File: config.mk
export PLATFORM = asap7
export DESIGN_NAME = wb_scoreboard
export DESIGN_NICKNAME = d
export VERILOG_FILES = /design/src/rtl/wb_scoreboard_pkg.sv /design/src/rtl/wb_scoreboard_sb_counter_bank.sv /design/src/rtl/wb_scoreboard.sv
export SDC_FILE = /design/constraint.sdc
export NUM_CORES = 1
export LEC_CHECK = 0
export BUFFER_PORTS_ARGS = -buffer_cell BUFx4_ASAP7_75t_R
export CAP_MARGIN = 20
export CORE_UTILIZATION = 35
export CORNER = BC
export CTS_CLUSTER_SIZE = 25
export DETAILED_ROUTE_END_ITERATION = 16
export GPL_TIMING_DRIVEN = 1
export HOLD_SLACK_MARGIN = 15.0
export MAX_ROUTING_LAYER = M5
export PLACE_DENSITY = 0.61
export SETUP_SLACK_MARGIN = 15.0
export SYNTH_ARGS = -nofsm -noshare
export SYNTH_HDL_FRONTEND = slang
export SYNTH_HIERARCHICAL = 1
export SYNTH_MINIMUM_KEEP_SIZE = 0
export SYNTH_SLANG_ARGS = --single-unit
File: constraint.sdc
# times in ps, capacitances in fF
create_clock -name clk -period 530 [get_ports clk]
set_input_delay 106 -clock clk [delete_from_list [all_inputs] [get_ports clk]]
set_output_delay 106 -clock clk [all_outputs]
set_load 1 [all_outputs]
File: src/rtl/wb_scoreboard_pkg.sv
// Shared types and defaults for the writeback scoreboard slice.
// Register indices are 5 bits; register 0 is hardwired zero.
package wb_scoreboard_pkg;

  localparam int NREG_DEF   = 32;
  localparam int CNT_W_DEF  = 2;
  localparam int STAT_W_DEF = 16;
  localparam int DATA_W     = 32;

  typedef logic [4:0] reg_idx_t;

  localparam reg_idx_t REG_ZERO = 5'd0;

endpackage

File: src/rtl/wb_scoreboard_sb_counter_bank.sv
// Pending-write counters for registers 1..NREG-1, with read ports for the
// issuing instruction's rs/rt/rd and the retiring writeback register.
module sb_counter_bank
  import wb_scoreboard_pkg::*;
#(
  parameter int NREG  = NREG_DEF,
  parameter int CNT_W = CNT_W_DEF
) (
  input  logic             clk,
  input  logic             reset,
  input  logic [NREG-1:1]  inc,
  input  logic [NREG-1:1]  dec,
  input  reg_idx_t         rs_idx,
  input  reg_idx_t         rt_idx,
  input  reg_idx_t         rd_idx,
  input  reg_idx_t         wb_idx,
  output logic [CNT_W-1:0] rs_cnt,
  output logic [CNT_W-1:0] rt_cnt,
  output logic [CNT_W-1:0] rd_cnt,
  output logic [CNT_W-1:0] wb_cnt
);

  logic [CNT_W-1:0] cnt_q [NREG];

  // A retire against an empty counter is ignored here; the top flags it.
  always_ff @(posedge clk or posedge reset) begin
    if (reset) begin
      for (int r = 0; r < NREG; r++) cnt_q[r] <= '0;
    end else begin
      cnt_q[0] <= '0;
      for (int r = 1; r < NREG; r++) begin
        if (inc[r] && !(dec[r] && cnt_q[r] != '0))
          cnt_q[r] <= cnt_q[r] + 1'b1;
        else if (!inc[r] && dec[r] && cnt_q[r] != '0)
          cnt_q[r] <= cnt_q[r] - 1'b1;
      end
    end
  end

  assign rs_cnt = cnt_q[rs_idx];
  assign rt_cnt = cnt_q[rt_idx];
  assign rd_cnt = cnt_q[rd_idx];
  assign wb_cnt = cnt_q[wb_idx];

endmodule

File: src/rtl/wb_scoreboard.sv
// Issue-side register scoreboard: stalls ID on pending writes, bypasses the
// retiring writeback value to rs/rt, and keeps error/stall statistics.
module wb_scoreboard
  import wb_scoreboard_pkg::*;
#(
  parameter int NREG   = NREG_DEF,
  parameter int CNT_W  = CNT_W_DEF,
  parameter int STAT_W = STAT_W_DEF
) (
  input  logic              clk,
  input  logic              reset,
  input  logic              issue_valid,
  input  reg_idx_t          issue_rs,
  input  reg_idx_t          issue_rt,
  input  logic              use_rs,
  input  logic              use_rt,
  input  logic              issue_regwrite,
  input  reg_idx_t          issue_rd,
  input  logic              wb_RegWrite,
  input  reg_idx_t          wb_write_reg,
  input  logic [DATA_W-1:0] wb_data,
  output logic              stall,
  output logic              issue_fire,
  output logic              fwd_rs,
  output logic              fwd_rt,
  output logic [DATA_W-1:0] fwd_rs_data,
  output logic [DATA_W-1:0] fwd_rt_data,
  output logic              sb_error,
  output logic [STAT_W-1:0] stall_cycles
);

  localparam logic [CNT_W-1:0] CNT_MAX = '1;
  localparam logic [CNT_W-1:0] CNT_ONE = CNT_W'(1);

  function automatic logic [STAT_W-1:0] sat_inc(input logic [STAT_W-1:0] v);
    return (v == '1) ? v : v + 1'b1;
  endfunction

  function automatic logic wb_hit(input reg_idx_t r);
    return wb_RegWrite && (wb_write_reg == r) && (r != REG_ZERO);
  endfunction

  logic [NREG-1:1]  inc_v;
  logic [NREG-1:1]  dec_v;
  logic [CNT_W-1:0] rs_cnt, rt_cnt, rd_cnt, wb_cnt;
  logic             hazard_rs, hazard_rt, overflow;
  logic             sb_error_q;
  logic [STAT_W-1:0] stall_cycles_q;

  sb_counter_bank #(
    .NREG  (NREG),
    .CNT_W (CNT_W)
  ) u_bank (
    .clk    (clk),
    .reset  (reset),
    .inc    (inc_v),
    .dec    (dec_v),
    .rs_idx (issue_rs),
    .rt_idx (issue_rt),
    .rd_idx (issue_rd),
    .wb_idx (wb_write_reg),
    .rs_cnt (rs_cnt),
    .rt_cnt (rt_cnt),
    .rd_cnt (rd_cnt),
    .wb_cnt (wb_cnt)
  );

  // A single pending write that retires this cycle is bypassed; a count of
  // two or more means a younger write is still in flight, so hold the stall.
  assign hazard_rs = use_rs && (issue_rs != REG_ZERO) && (rs_cnt != '0) &&
                     !((rs_cnt == CNT_ONE) && wb_hit(issue_rs));
  assign hazard_rt = use_rt && (issue_rt != REG_ZERO) && (rt_cnt != '0) &&
                     !((rt_cnt == CNT_ONE) && wb_hit(issue_rt));
  assign overflow  = issue_regwrite && (issue_rd != REG_ZERO) &&
                     (rd_cnt == CNT_MAX) && !wb_hit(issue_rd);

  assign stall      = issue_valid && (hazard_rs || hazard_rt || overflow);
  assign issue_fire = issue_valid && !stall;

  assign fwd_rs = use_rs && (issue_rs != REG_ZERO) && (rs_cnt == CNT_ONE) && wb_hit(issue_rs);
  assign fwd_rt = use_rt && (issue_rt != REG_ZERO) && (rt_cnt == CNT_ONE) && wb_hit(issue_rt);
  assign fwd_rs_data = fwd_rs ? wb_data : '0;
  assign fwd_rt_data = fwd_rt ? wb_data : '0;

  always_comb begin
    inc_v = '0;
    dec_v = '0;
    for (int r = 1; r < NREG; r++) begin
      inc_v[r] = issue_fire && issue_regwrite && (issue_rd == reg_idx_t'(r));
      dec_v[r] = wb_RegWrite && (wb_write_reg == reg_idx_t'(r));
    end
  end

  always_ff @(posedge clk or posedge reset) begin
    if (reset) begin
      sb_error_q     <= 1'b0;
      stall_cycles_q <= '0;
    end else begin
      if (wb_hit(wb_write_reg) && (wb_cnt == '0)) sb_error_q <= 1'b1;
      if (stall) stall_cycles_q <= sat_inc(stall_cycles_q);
    end
  end

  assign sb_error     = sb_error_q;
  assign stall_cycles = stall_cycles_q;

endmodule

# Yosys cells after proc, flatten, opt, wreduce, memory -nomap -nowiden

Cells that the tools add are included.

Register bits after elaboration: 79
Bits of input ports: 59
Output and inout port bits: 85
Word-level logic and storage cells: 600

$add $sub $neg: 63
$lt $le $gt $ge: 4
Equality and inequality tests: 69
Multiplexer cells: 76
Bitwise logic cells: 5
Reduce and logical (&&, ||, !) cells: 350

Operators with widths:

| cell                    | number |
|---|---|
| $logic_and A1 B1 Y1     | 212 |
| $eq A5 B5 Y1 const B    | 32 |
| $mux W2                 | 70 |
| $reduce_bool A2 Y1      | 64 |
| $eq A5 B4 Y1 const B    | 16 |
| $logic_not A1 Y1        | 66 |
| $mux W32                | 2 |
| $add A2 B1 Y2 const B   | 31 |
| $sub A2 B1 Y2 const B   | 31 |
| $bmux W2 S5             | 4 |
| $eq A5 B3 Y1 const B    | 8 |
| $ge A6 B6 Y1 const B    | 4 |
| $not A5 Y6              | 4 |
| $eq A5 B2 Y1 const B    | 4 |
| $reduce_bool A5 Y1      | 4 |
| $add A16 B1 Y16 const B | 1 |
| $eq A16 B16 Y1 const B  | 1 |
| $eq A5 B5 Y1            | 3 |
| $eq A5 B1 Y1 const B    | 2 |
| $eq A2 B1 Y1 const B    | 2 |
| $eq A2 B2 Y1 const B    | 1 |
| $logic_not A2 Y1        | 1 |
| $logic_or A1 B1 Y1      | 2 |
| $reduce_and A2 Y1       | 1 |
| $not A1 Y1              | 1 |

# Logic depth before layout (Yosys ltp)

Gate-level depths: netlist of the first run.

Depth in word-level cells: 20
Depth in mapped cells: 17
Gate-level depth less buffers: 14

# Hierarchy

The synthesis of the first run kept the hierarchy.

By module, submodules not included:

| module          | instances | cells each | area each (um^2) |
|---|---|---|---|
| sb_counter_bank | 1         | 829        | 96.082 |
| wb_scoreboard   | 1         | 307        | 34.263 |

# Worst setup path before layout of the first run

Ideal clock, no wire load.

Path kind: input port to output port
Start: input issue_rs[0]
End: output issue_fire
Arrival: 330.6 ps
Path slack: 93.4 ps
Cell stages on the path: 12
Cells stage by stage: BUFx6f BUFx6f NAND2x1 OA211x2 OA21x2 OR4x1 AO31x2 OR4x1 OA21x2 OR3x1 NOR2x2 BUFx6f

Longest elaborated chain between the ends: 13
Elaborated cells between the ends (all ways): 20
Classes of those cells: eq/ne (2); mux (3); bitwise (1); reduce/logical (14)

Ends and longest elaborated chain:

| element                                         | RTL line                            | source |
|---|---|---|
| from (decl)                                     | wb_scoreboard.sv:13                 | `input reg_idx_t issue_rs,` |
| $not A5 Y6 (not written as such) (*)            | wb_scoreboard_sb_counter_bank.sv:40 | `assign rs_cnt = cnt_q[rs_idx];` |
| $bmux W2 S5 (*)                                 | wb_scoreboard_sb_counter_bank.sv:40 |  |
| $mux W2 (not written as such) (*) (2 in series) | wb_scoreboard_sb_counter_bank.sv:40 |  |
| via rs_cnt[1]                                   | wb_scoreboard.sv:45                 | `logic [CNT_W-1:0] rs_cnt, rt_cnt, rd_cnt, wb_cnt;` |
| $eq A2 B1 Y1                                    | wb_scoreboard.sv:71                 | `!((rs_cnt == CNT_ONE) && wb_hit(issue_rs));` |
| $logic_and A1 B1 Y1                             | wb_scoreboard.sv:71                 |  |
| $logic_not A1 Y1                                | wb_scoreboard.sv:71                 |  |
| $logic_and A1 B1 Y1 (*)                         | wb_scoreboard.sv:70                 | `assign hazard_rs = use_rs && (issue_rs != REG_ZERO) && (rs_cnt != '0) &&` |
| $logic_or A1 B1 Y1 (*) (2 in series)            | wb_scoreboard.sv:77                 | `assign stall = issue_valid && (hazard_rs \|\| hazard_rt \|\| overflow);` |
| $logic_and A1 B1 Y1 (*)                         | wb_scoreboard.sv:77                 |  |
| $logic_not A1 Y1 (*)                            | wb_scoreboard.sv:78                 | `assign issue_fire = issue_valid && !stall;` |
| $logic_and A1 B1 Y1 (*)                         | wb_scoreboard.sv:78                 |  |
| to (decl)                                       | wb_scoreboard.sv:23                 | `output logic issue_fire,` |

Mark *: on every way through the listed nets, which the timed path passes. The rest lies on a longest branch. The select of a mux whose other input is x is not followed.

# Final worst setup path of the first run

Start: input issue_rt[0]
End: output fwd_rt_data[27]

Longest elaborated chain between the ends: 8
Elaborated cells between the ends (all ways): 13
Classes of those cells: eq/ne (2); mux (4); bitwise (1); reduce/logical (6)

Ends and longest elaborated chain:

| element                                     | RTL line                            | source |
|---|---|---|
| from (decl)                                 | wb_scoreboard.sv:14                 | `input reg_idx_t issue_rt,` |
| $not A5 Y6 (not written as such)            | wb_scoreboard_sb_counter_bank.sv:41 | `assign rt_cnt = cnt_q[rt_idx];` |
| $bmux W2 S5                                 | wb_scoreboard_sb_counter_bank.sv:41 |  |
| $mux W2 (not written as such) (2 in series) | wb_scoreboard_sb_counter_bank.sv:41 |  |
| via rt_cnt[0]                               | wb_scoreboard.sv:45                 |  |
| $eq A2 B1 Y1                                | wb_scoreboard.sv:81                 | `assign fwd_rt = use_rt && (issue_rt != REG_ZERO) && (rt_cnt == CNT_ONE) && wb_hit(issue_rt);` |
| $logic_and A1 B1 Y1 (2 in series)           | wb_scoreboard.sv:81                 |  |
| $mux W32                                    | wb_scoreboard.sv:83                 | `assign fwd_rt_data = fwd_rt ? wb_data : '0;` |
| to (decl)                                   | wb_scoreboard.sv:27                 | `output logic [DATA_W-1:0] fwd_rt_data,` |

The timed path passes the listed nets, and every way through them passes these cells. The select of a mux whose other input is x is not followed.

==> flow_results.xml, run 1 <==
<?xml version="1.0" encoding="UTF-8"?>
<metrics>
  <group name="synthesis">
    <metric name="syn_area_cell" unit="sq um">0.115</metric>
    <metric name="synth_sequential_area_ratio" unit="">0.230</metric>
    <metric name="synth-xor-area-share" unit="">0.0688</metric>
    <metric name="synth_top_flop_cell" unit="">DFFASRHQNx1</metric>
    <metric name="post_synth_fa_ha_maj_area_fraction" unit="">0</metric>
    <metric name="synth_cells" unit="">1136</metric>
    <metric name="main_combinational_cell_family_by_area_after_synthesis" unit="">simple AND/OR/NAND/NOR gates</metric>
    <metric name="netlist-cell-type-count" unit="">40</metric>
    <metric name="synth-warning-count" unit="">33</metric>
    <metric name="async_reset_ff_frac" unit="">1.00</metric>
    <metric name="synth-seq-cells" unit="">79</metric>
    <metric name="synth_simple_gate_area_share" unit="">0.295</metric>
    <metric name="synth_compound_area_frac" unit="">0.284</metric>
    <metric name="post_synth_design_cell_area" unit="sq um">130</metric>
  </group>
  <group name="worst_setup_path">
    <metric name="critical_path_rt" unit="ps">424</metric>
    <metric name="crit_path_cell_trace" unit="">BUFx4 -&gt; BUFx6f -&gt; NAND2x1 -&gt; OA211x2 -&gt; OA21x2 -&gt; OR4x1 -&gt; AO31x2 -&gt; INVx1 -&gt; OR4x1 -&gt; NOR2x1 -&gt; AND3x1 -&gt; BUFx3 -&gt; AND2x2 -&gt; BUFx4</metric>
    <metric name="cp-start-kind" unit="">primary input</metric>
    <metric name="timing_worst_setup_path_type" unit="">primary input to output port</metric>
    <metric name="worstSetupEndpointType" unit="">output port</metric>
    <metric name="crit_path_max_fanout" unit="">33</metric>
    <metric name="critPathArrivalTime" unit="ps">391</metric>
    <metric name="critical-path-max-stage-delay" unit="ps">31</metric>
    <metric name="timing.reg2reg.worst_path_depth" unit="">14</metric>
    <metric name="crit_path_top_delay_cell" unit="">BUFx3</metric>
  </group>
  <group name="sta">
    <metric name="tightestPinTransition" unit="ps">157</metric>
    <metric name="rsz0062_at_grt" unit="">false</metric>
    <metric name="totalNegativeSetupSlack" unit="ps">0</metric>
    <metric name="finalCriticalPeriod" unit="ps">497</metric>
    <metric name="layout_worst_path_cycle_share" unit="">0.937</metric>
    <metric name="worst_clock_skew" unit="ps">3.83</metric>
    <metric name="fmaxAchievable" unit="MHz">2010</metric>
    <metric name="hold_viol" unit="">0</metric>
    <metric name="final-max-slew-violation-count" unit="">0</metric>
    <metric name="slew_headroom" unit="">0.509</metric>
    <metric name="setup_viol" unit="">0</metric>
  </group>
  <group name="die">
    <metric name="floorplan.die_area" unit="sq um">454</metric>
    <metric name="die_height" unit="um">21.3</metric>
    <metric name="std_cell_rows" unit="">71</metric>
    <metric name="floorplan.core_area" unit="sq um">369</metric>
    <metric name="initial_core_util" unit="">0.354</metric>
    <metric name="ios" unit="">144</metric>
    <metric name="die_w" unit="um">21.3</metric>
  </group>
  <group name="flow_run">
    <metric name="max_cap_violations" unit="">0</metric>
  </group>
  <group name="run_status">
    <metric name="outcome" unit="">finished, final reports clean</metric>
  </group>
  <group name="route">
    <metric name="vias_cell" unit="">7.65</metric>
    <metric name="wl_per_cell" unit="um">2.56</metric>
    <metric name="routed-wl-m3" unit="um">1720</metric>
    <metric name="postRouteWirelength" unit="um">3700</metric>
    <metric name="route.m4.wl" unit="um">402</metric>
    <metric name="drt-pass1-iter-count" unit="">4</metric>
    <metric name="drt.antenna.violating_nets" unit="">0</metric>
    <metric name="vias" unit="">11100</metric>
    <metric name="drcViolationCount" unit="">0</metric>
    <metric name="drt_first_iter_violations" unit="">383</metric>
    <metric name="m2Wirelength" unit="um">1520</metric>
  </group>
  <group name="worst_hold_path">
    <metric name="timing.hold.worst.class" unit="">flip-flop to flip-flop</metric>
    <metric name="timing.hold.worst_path_depth" unit="">1</metric>
  </group>
  <group name="clocking">
    <metric name="cts.sink_count" unit="">79</metric>
    <metric name="path_clk_slew" unit="ps">20</metric>
    <metric name="post-cts-setup-buffer-count" unit="">0</metric>
    <metric name="clk_path_buf_depth" unit="">2</metric>
    <metric name="cts_root_buffer" unit="">BUFx4</metric>
    <metric name="post_cts_resize_count" unit="">0</metric>
    <metric name="postCtsHoldBufs" unit="">0</metric>
    <metric name="cts_htree_levels" unit="">3</metric>
    <metric name="num_cts_buffers" unit="">9</metric>
    <metric name="tritoncts" unit="">built</metric>
    <metric name="clk-insertion-delay-late" unit="ps">53</metric>
  </group>
  <group name="placed_design">
    <metric name="gp_congestion" unit="">0.661</metric>
    <metric name="hpwlAfterDp" unit="um">2790</metric>
    <metric name="place.port_buffers" unit="">143</metric>
  </group>
  <group name="grt">
    <metric name="grt_pass1_wl" unit="um">5420</metric>
    <metric name="grt_remaining_overflow" unit="">0</metric>
    <metric name="grtUsageTotal" unit="">0.125</metric>
    <metric name="vias_in_the_first_global_route" unit="">9429</metric>
    <metric name="grt_max_degree" unit="">55</metric>
  </group>
  <group name="pwr">
    <metric name="p_leak" unit="uW">0.0942</metric>
    <metric name="power.ir.vdd_worst" unit="mV">1.74</metric>
    <metric name="power_density" unit="mW/mm^2">6490</metric>
  </group>
  <group name="finish">
    <metric name="flow.area_growth_from_synthesis" unit="%">13.1</metric>
    <metric name="drive_gt1_frac" unit="">0.422</metric>
    <metric name="final_core_util" unit="">0.400</metric>
    <metric name="post_layout_nets" unit="">1356</metric>
    <metric name="num_antenna_cells" unit="">0</metric>
  </group>
</metrics>
## state kept, by name (all words and copies together) (netlist names)
signal        cells
sb_error          1
u_bank/cnt_q     62
stall_cycles     16
## where the power goes
| group | total, uW | leakage [uW] | switching [uW] | internal, uW |
|---|---|---|---|---|
| sequential | 350 | 0.00883 | 94.0 | 256 |
| combinational | 460 | 0.0842 | 212 | 248 |
| clock | 146 | 0.00121 | 96.0 | 50.3 |
| total | 957 | 0.0942 | 402 | 555 |
## layout make-up
| class | count | area, sq um |
|---|---|---|
| Fill cell | 1927 | 221 |
| Multi-Input combinational cell | 791 | 84.4 |
| Sequential cell | 79 | 29.9 |
| Timing Repair Buffer | 156 | 15.9 |
| Inverter | 181 | 7.99 |
| Tap cell | 142 | 4.14 |
| Tie cell | 79 | 3.46 |
| Clock buffer | 9 | 0.919 |
| Clock inverter | 7 | 0.671 |
## cell families after synthesis
| kind of cell | Yosys count |
|---|---|
| flops | 79 |
| xor+xnor | 55 |
| simple gates | 416 |
| other cells | 2 |
| buf+inv | 264 |
| compound gates | 320 |
## metrics by stage
step	setup WS (ps)	hold WS, ps	instance area, sq um	total power [uW]	std cells
5_1_grt	27.6	38.9	147	989	1444
6_report	33.2	37.9	147	957	1444
3_3_place_gp	36.6	37.6	146	810	1428
3_5_place_dp	39.8	37.5	146	812	1428
4_1_cts	38.0	37.9	147	957	1444
2_1_floorplan	93.4	35.9	134	722	1213
## critical path: cells and delay by family
kind / cells / cell delay (ps)
buffers and inverters: 5 / 109
AOI/OAI and AO/OA: 3 / 53
and+or+nand+nor: 6 / 105
## worst paths after layout
| kind | from | end | slack (ps) |
|---|---|---|---|
| max | issue_rt[0] | fwd_rt_data[27] | 33 |
| min | sb_error$_DFFE_PP0P_ | sb_error$_DFFE_PP0P_ | 38 |
| max reg2reg | u_bank/cnt_q[5]$_DFFE_PP0P_ | u_bank/cnt_q[7]$_DFFE_PP0P_ | 123 |
| min reg2reg | sb_error$_DFFE_PP0P_ | sb_error$_DFFE_PP0P_ | 38 |
| max in group asynchronous | reset | u_bank/cnt_q[23]$_DFFE_PP0P_ | 363 |
| min in group asynchronous | reset | u_bank/cnt_q[48]$_DFFE_PP0P_ | 79 |
## metal layers
layer  global-route usage  part of all wire  up-vias
M7                      -                 0        -
M2                  0.237              0.41     6127
M5                 0.0178             0.014        0
M4                 0.0253              0.11       36
M3                  0.186              0.47      722
M6                      -                 0        0
M1                      -                 -     4165
## Yosys cell counts, types with 5 or more instances
| cell | n | area share |
|---|---|---|
| AND2x2 | 88 | 0.059 |
| AND3x1 | 59 | 0.040 |
| AND4x1 | 27 | 0.021 |
| AND4x2 | 6 | 0.0054 |
| AO21x1 | 61 | 0.041 |
| AO221x1 | 12 | 0.013 |
| AO31x2 | 8 | 0.014 |
| AOI211x1 | 6 | 0.0081 |
| BUFx2 | 48 | 0.027 |
| BUFx3 | 17 | 0.011 |
| BUFx6f | 13 | 0.015 |
| DFFASRHQNx1 | 79 | 0.23 |
| INVx1 | 177 | 0.059 |
| NAND2x1 | 98 | 0.066 |
| NOR2x1 | 40 | 0.027 |
| OA211x2 | 127 | 0.11 |
| OA21x2 | 87 | 0.068 |
| OA221x2 | 5 | 0.0089 |
| OAI21x1 | 7 | 0.0063 |
| OR3x1 | 30 | 0.020 |
| OR4x1 | 55 | 0.043 |
| XNOR2x1 | 9 | 0.012 |
| XNOR2x2 | 35 | 0.043 |
| XOR2x2 | 10 | 0.012 |
## cells in the final DEF (no fill, tap or decap), types with 3 or more instances in the layout
| cell type | synthesis | layout |
|---|---|---|
| BUFx3 | 17 | 10 |
| AND2x2 | 88 | 88 |
| DFFASRHQNx1 | 79 | 79 |
| NOR2x1 | 40 | 40 |
| AND4x2 | 6 | 6 |
| AO31x2 | 8 | 8 |
| NAND2x1 | 98 | 98 |
| INVx5 | 0 | 4 |
| XNOR2x2 | 35 | 35 |
| AND3x1 | 59 | 59 |
| AOI221x1 | 3 | 3 |
| OR4x1 | 55 | 55 |
| AO221x1 | 12 | 12 |
| OAI21x1 | 7 | 7 |
| OA211x2 | 127 | 127 |
| AO21x1 | 61 | 61 |
| AND4x1 | 27 | 27 |
| BUFx4 | 0 | 152 |
| TIEHIx1 | 2 | 79 |
| OA221x2 | 5 | 5 |
| INVx4 | 0 | 3 |
| AND5x1 | 3 | 3 |
| OA21x2 | 87 | 87 |
| XOR2x2 | 10 | 10 |
| AOI211x1 | 6 | 6 |
| OR5x1 | 4 | 4 |
| INVx2 | 4 | 5 |
| BUFx6f | 13 | 3 |
| INVx1 | 177 | 176 |
| XNOR2x1 | 9 | 9 |
| OR3x1 | 30 | 30 |
(Power assumes the default switching activity.)
==> run 2, diff against run 1 <==
--- a/config.mk
+++ b/config.mk
@@ -5,16 +5,16 @@
 export SDC_FILE = /design/constraint.sdc
 export NUM_CORES = 1
 export LEC_CHECK = 0
-export BUFFER_PORTS_ARGS = -buffer_cell BUFx4_ASAP7_75t_R
 export CAP_MARGIN = 20
 export CORE_UTILIZATION = 35
 export CORNER = BC
 export CTS_CLUSTER_SIZE = 25
 export DETAILED_ROUTE_END_ITERATION = 16
+export DONT_BUFFER_PORTS = 1
 export GPL_TIMING_DRIVEN = 1
 export HOLD_SLACK_MARGIN = 15.0
 export MAX_ROUTING_LAYER = M5
-export PLACE_DENSITY = 0.61
+export PLACE_DENSITY = 0.57
 export SETUP_SLACK_MARGIN = 15.0
 export SYNTH_ARGS = -nofsm -noshare
 export SYNTH_HDL_FRONTEND = slang
==> run 2 against run 1 <==
  * Utilization shrank 4.2 points
  * Routed wire length shrank 5.8%
  * Sequential cell count is the same
  * First-iteration DRC count shrank 36%
  * Critical path depth shrank 6
  * Highest routed layer unchanged
  * Largest cell class unchanged
  * Clock-buffer cell count grew 1
==> flow_results.xml, run 2 (synthesis gave the netlist of run 1 again) <==
<?xml version="1.0" encoding="UTF-8"?>
<metrics>
  <group name="run_status">
    <metric name="outcome" unit="">finished, final reports clean</metric>
  </group>
  <group name="pwr">
    <metric name="p_leak" unit="uW">0.0798</metric>
    <metric name="power.total" unit="uW">872</metric>
    <metric name="power.ir.vdd_worst" unit="mV">1.80</metric>
    <metric name="power_density" unit="mW/mm^2">6610</metric>
  </group>
  <group name="worst_setup_path">
    <metric name="cpLargestDelayFamily" unit="">compound AO/OA/AOI/OAI gates</metric>
    <metric name="crit_path_max_fanout" unit="">61</metric>
    <metric name="crit_path_cell_trace" unit="">OA211x2 -&gt; OA21x2 -&gt; OR4x1 -&gt; AO31x2 -&gt; OA211x2 -&gt; OA21x2 -&gt; OR3x1 -&gt; NOR2x2</metric>
    <metric name="timing.reg2reg.worst_path_depth" unit="">13</metric>
    <metric name="critical_path_rt" unit="ps">424</metric>
    <metric name="timing_worst_setup_path_type" unit="">primary input to output port</metric>
    <metric name="critical-path-max-stage-delay" unit="ps">58</metric>
    <metric name="cp-start-kind" unit="">primary input</metric>
    <metric name="critical_path_depth" unit="">8</metric>
    <metric name="crit_path_top_delay_cell" unit="">OA211x2</metric>
    <metric name="critPathArrivalTime" unit="ps">379</metric>
    <metric name="timing.critical_path.buf_inv" unit="">0</metric>
    <metric name="worstSetupEndpointType" unit="">output port</metric>
  </group>
  <group name="grt">
    <metric name="grt_pass1_wl" unit="um">5140</metric>
    <metric name="grtUsageTotal" unit="">0.117</metric>
    <metric name="grt_remaining_overflow" unit="">0</metric>
    <metric name="grt_max_degree" unit="">70</metric>
    <metric name="vias_in_the_first_global_route" unit="">8935</metric>
  </group>
  <group name="finish">
    <metric name="final.fill_count" unit="">1814</metric>
    <metric name="post_layout_nets" unit="">1203</metric>
    <metric name="largest_register_ffs" unit="">62</metric>
    <metric name="num_antenna_cells" unit="">0</metric>
    <metric name="drive_gt1_frac" unit="">0.345</metric>
    <metric name="commonest_cells_after_routing_fill_and_taps_aside" unit="">176 x INVx1, 127 x OA211x2, 98 x NAND2x1, 88 x AND2x2, 87 x OA21x2</metric>
    <metric name="flow.area_growth_from_synthesis" unit="%">1.20</metric>
    <metric name="most_frequent_standard_cell_in_the_layout_excluding_fill_and_tap_cells" unit="">INVx1</metric>
    <metric name="largest_register" unit="">u_bank/cnt_q</metric>
  </group>
  <group name="route">
    <metric name="route.m4.wl" unit="um">437</metric>
    <metric name="wl_per_cell" unit="um">2.70</metric>
    <metric name="drt_first_iter_violations" unit="">246</metric>
    <metric name="drt.antenna.violating_nets" unit="">0</metric>
    <metric name="postRouteWirelength" unit="um">3480</metric>
    <metric name="highest_routed_metal_layer" unit="">M5</metric>
    <metric name="vias" unit="">10500</metric>
    <metric name="m2Wirelength" unit="um">1390</metric>
    <metric name="routed-wl-m3" unit="um">1620</metric>
    <metric name="vias_cell" unit="">8.10</metric>
    <metric name="drcViolationCount" unit="">0</metric>
    <metric name="drt-pass1-iter-count" unit="">4</metric>
  </group>
  <group name="die">
    <metric name="initial_core_util" unit="">0.354</metric>
    <metric name="floorplan.die_area" unit="sq um">454</metric>
    <metric name="std_cell_rows" unit="">71</metric>
    <metric name="floorplan.core_area" unit="sq um">369</metric>
    <metric name="die_height" unit="um">21.3</metric>
    <metric name="ios" unit="">144</metric>
    <metric name="die_w" unit="um">21.3</metric>
  </group>
  <group name="sta">
    <metric name="totalNegativeSetupSlack" unit="ps">0</metric>
    <metric name="setup_viol" unit="">0</metric>
    <metric name="final-max-slew-violation-count" unit="">0</metric>
    <metric name="layout_worst_path_cycle_share" unit="">0.915</metric>
    <metric name="finalCriticalPeriod" unit="ps">485</metric>
    <metric name="worst_clock_skew" unit="ps">3.90</metric>
    <metric name="tightestPinTransition" unit="ps">133</metric>
    <metric name="rsz0062_at_grt" unit="">false</metric>
    <metric name="fmaxAchievable" unit="MHz">2060</metric>
    <metric name="hold_viol" unit="">0</metric>
    <metric name="slew_headroom" unit="">0.584</metric>
  </group>
  <group name="clocking">
    <metric name="postCtsHoldBufs" unit="">0</metric>
    <metric name="tritoncts" unit="">built</metric>
    <metric name="cts_htree_levels" unit="">3</metric>
    <metric name="cts.sink_count" unit="">79</metric>
    <metric name="clk_path_buf_depth" unit="">2</metric>
    <metric name="post_cts_resize_count" unit="">0</metric>
    <metric name="cts_root_buffer" unit="">BUFx4</metric>
    <metric name="post-cts-setup-buffer-count" unit="">0</metric>
    <metric name="num_cts_buffers" unit="">9</metric>
    <metric name="clk-insertion-delay-late" unit="ps">51</metric>
    <metric name="path_clk_slew" unit="ps">19</metric>
  </group>
  <group name="worst_hold_path">
    <metric name="timing.hold.worst_path_depth" unit="">1</metric>
    <metric name="timing.hold.worst.class" unit="">flip-flop to flip-flop</metric>
  </group>
  <group name="placed_design">
    <metric name="hpwlAfterDp" unit="um">2610</metric>
    <metric name="place.port_buffers" unit="">0</metric>
    <metric name="gp_congestion" unit="">0.660</metric>
  </group>
  <group name="flow_run">
    <metric name="max_cap_violations" unit="">0</metric>
  </group>
</metrics>
-- run 2: cell count changes in the layout (fill, tap and decap cells not counted), sizes merged --
cell	change
BUF	-152
INV	-1
-- run 2: where the power goes --
| part | switching (uW) | internal [uW] | total [uW] |
|---|---|---|---|
| registers | 91.1 | 256 | 347 |
| logic | 172 | 202 | 374 |
| clock network | 90.4 | 60.7 | 151 |
-- run 2: through the flow --
step / cell area, sq um / worst slack (ps) / utilization / hold WS [ps] / std cells
3_5_place_dp: 130 / 84.4 / 0.353 / 37.4 / 1275
4_1_cts: 132 / 76.0 / 0.358 / 37.7 / 1291
5_1_grt: 132 / 57.0 / 0.358 / 38.5 / 1291
6_report: 132 / 45.2 / 0.358 / 37.9 / 1291
3_3_place_gp: 130 / 86.3 / 0.353 / 37.5 / 1275
2_1_floorplan: 134 / 93.4 / - / 35.9 / 1213
-- run 2: layout make-up --
class                           instances  area (sq um)  share of cell area
Timing Repair Buffer                    3         0.262             0.00199
Tie cell                               79          3.46              0.0262
Inverter                              181          7.99              0.0606
Tap cell                              142          4.14              0.0314
Sequential cell                        79          29.9               0.227
Clock inverter                          6         0.525             0.00398
Clock buffer                           10          1.15             0.00873
Multi-Input combinational cell        791          84.4               0.640
-- run 2: worst register-to-register path, stage by stage, from the launching register on --
cell	delay [ps]
DFFASRHQNx1	69
NAND2x1	11
OA211x2	28
OA21x2	17
OR4x1	26
AO31x2	17
OR4x1	31
OA21x2	22
OR3x1	26
NOR2x2	42
AND4x2	48
INVx1	11
OR4x1	26
OA211x2	25
-- run 2: metal layers --
metal | global-route usage | vias up
M1 | - | 3864
M2 | 0.216 | 5878
M3 | 0.174 | 691
M4 | 0.0330 | 30
M5 | 0.0140 | 0
M6 | - | 0
M7 | - | -
-- run 2: worst paths after layout --
kind	from	to	slack, ps
setup reg to reg	u_bank/cnt_q[5]$_DFFE_PP0P_	u_bank/cnt_q[37]$_DFFE_PP0P_	128
setup / recovery	issue_rt[0]	issue_fire	45
max in group asynchronous	reset	u_bank/cnt_q[7]$_DFFE_PP0P_	395
hold reg to reg	sb_error$_DFFE_PP0P_	sb_error$_DFFE_PP0P_	38
min in group asynchronous	reset	u_bank/cnt_q[49]$_DFFE_PP0P_	53
hold / removal	sb_error$_DFFE_PP0P_	sb_error$_DFFE_PP0P_	38
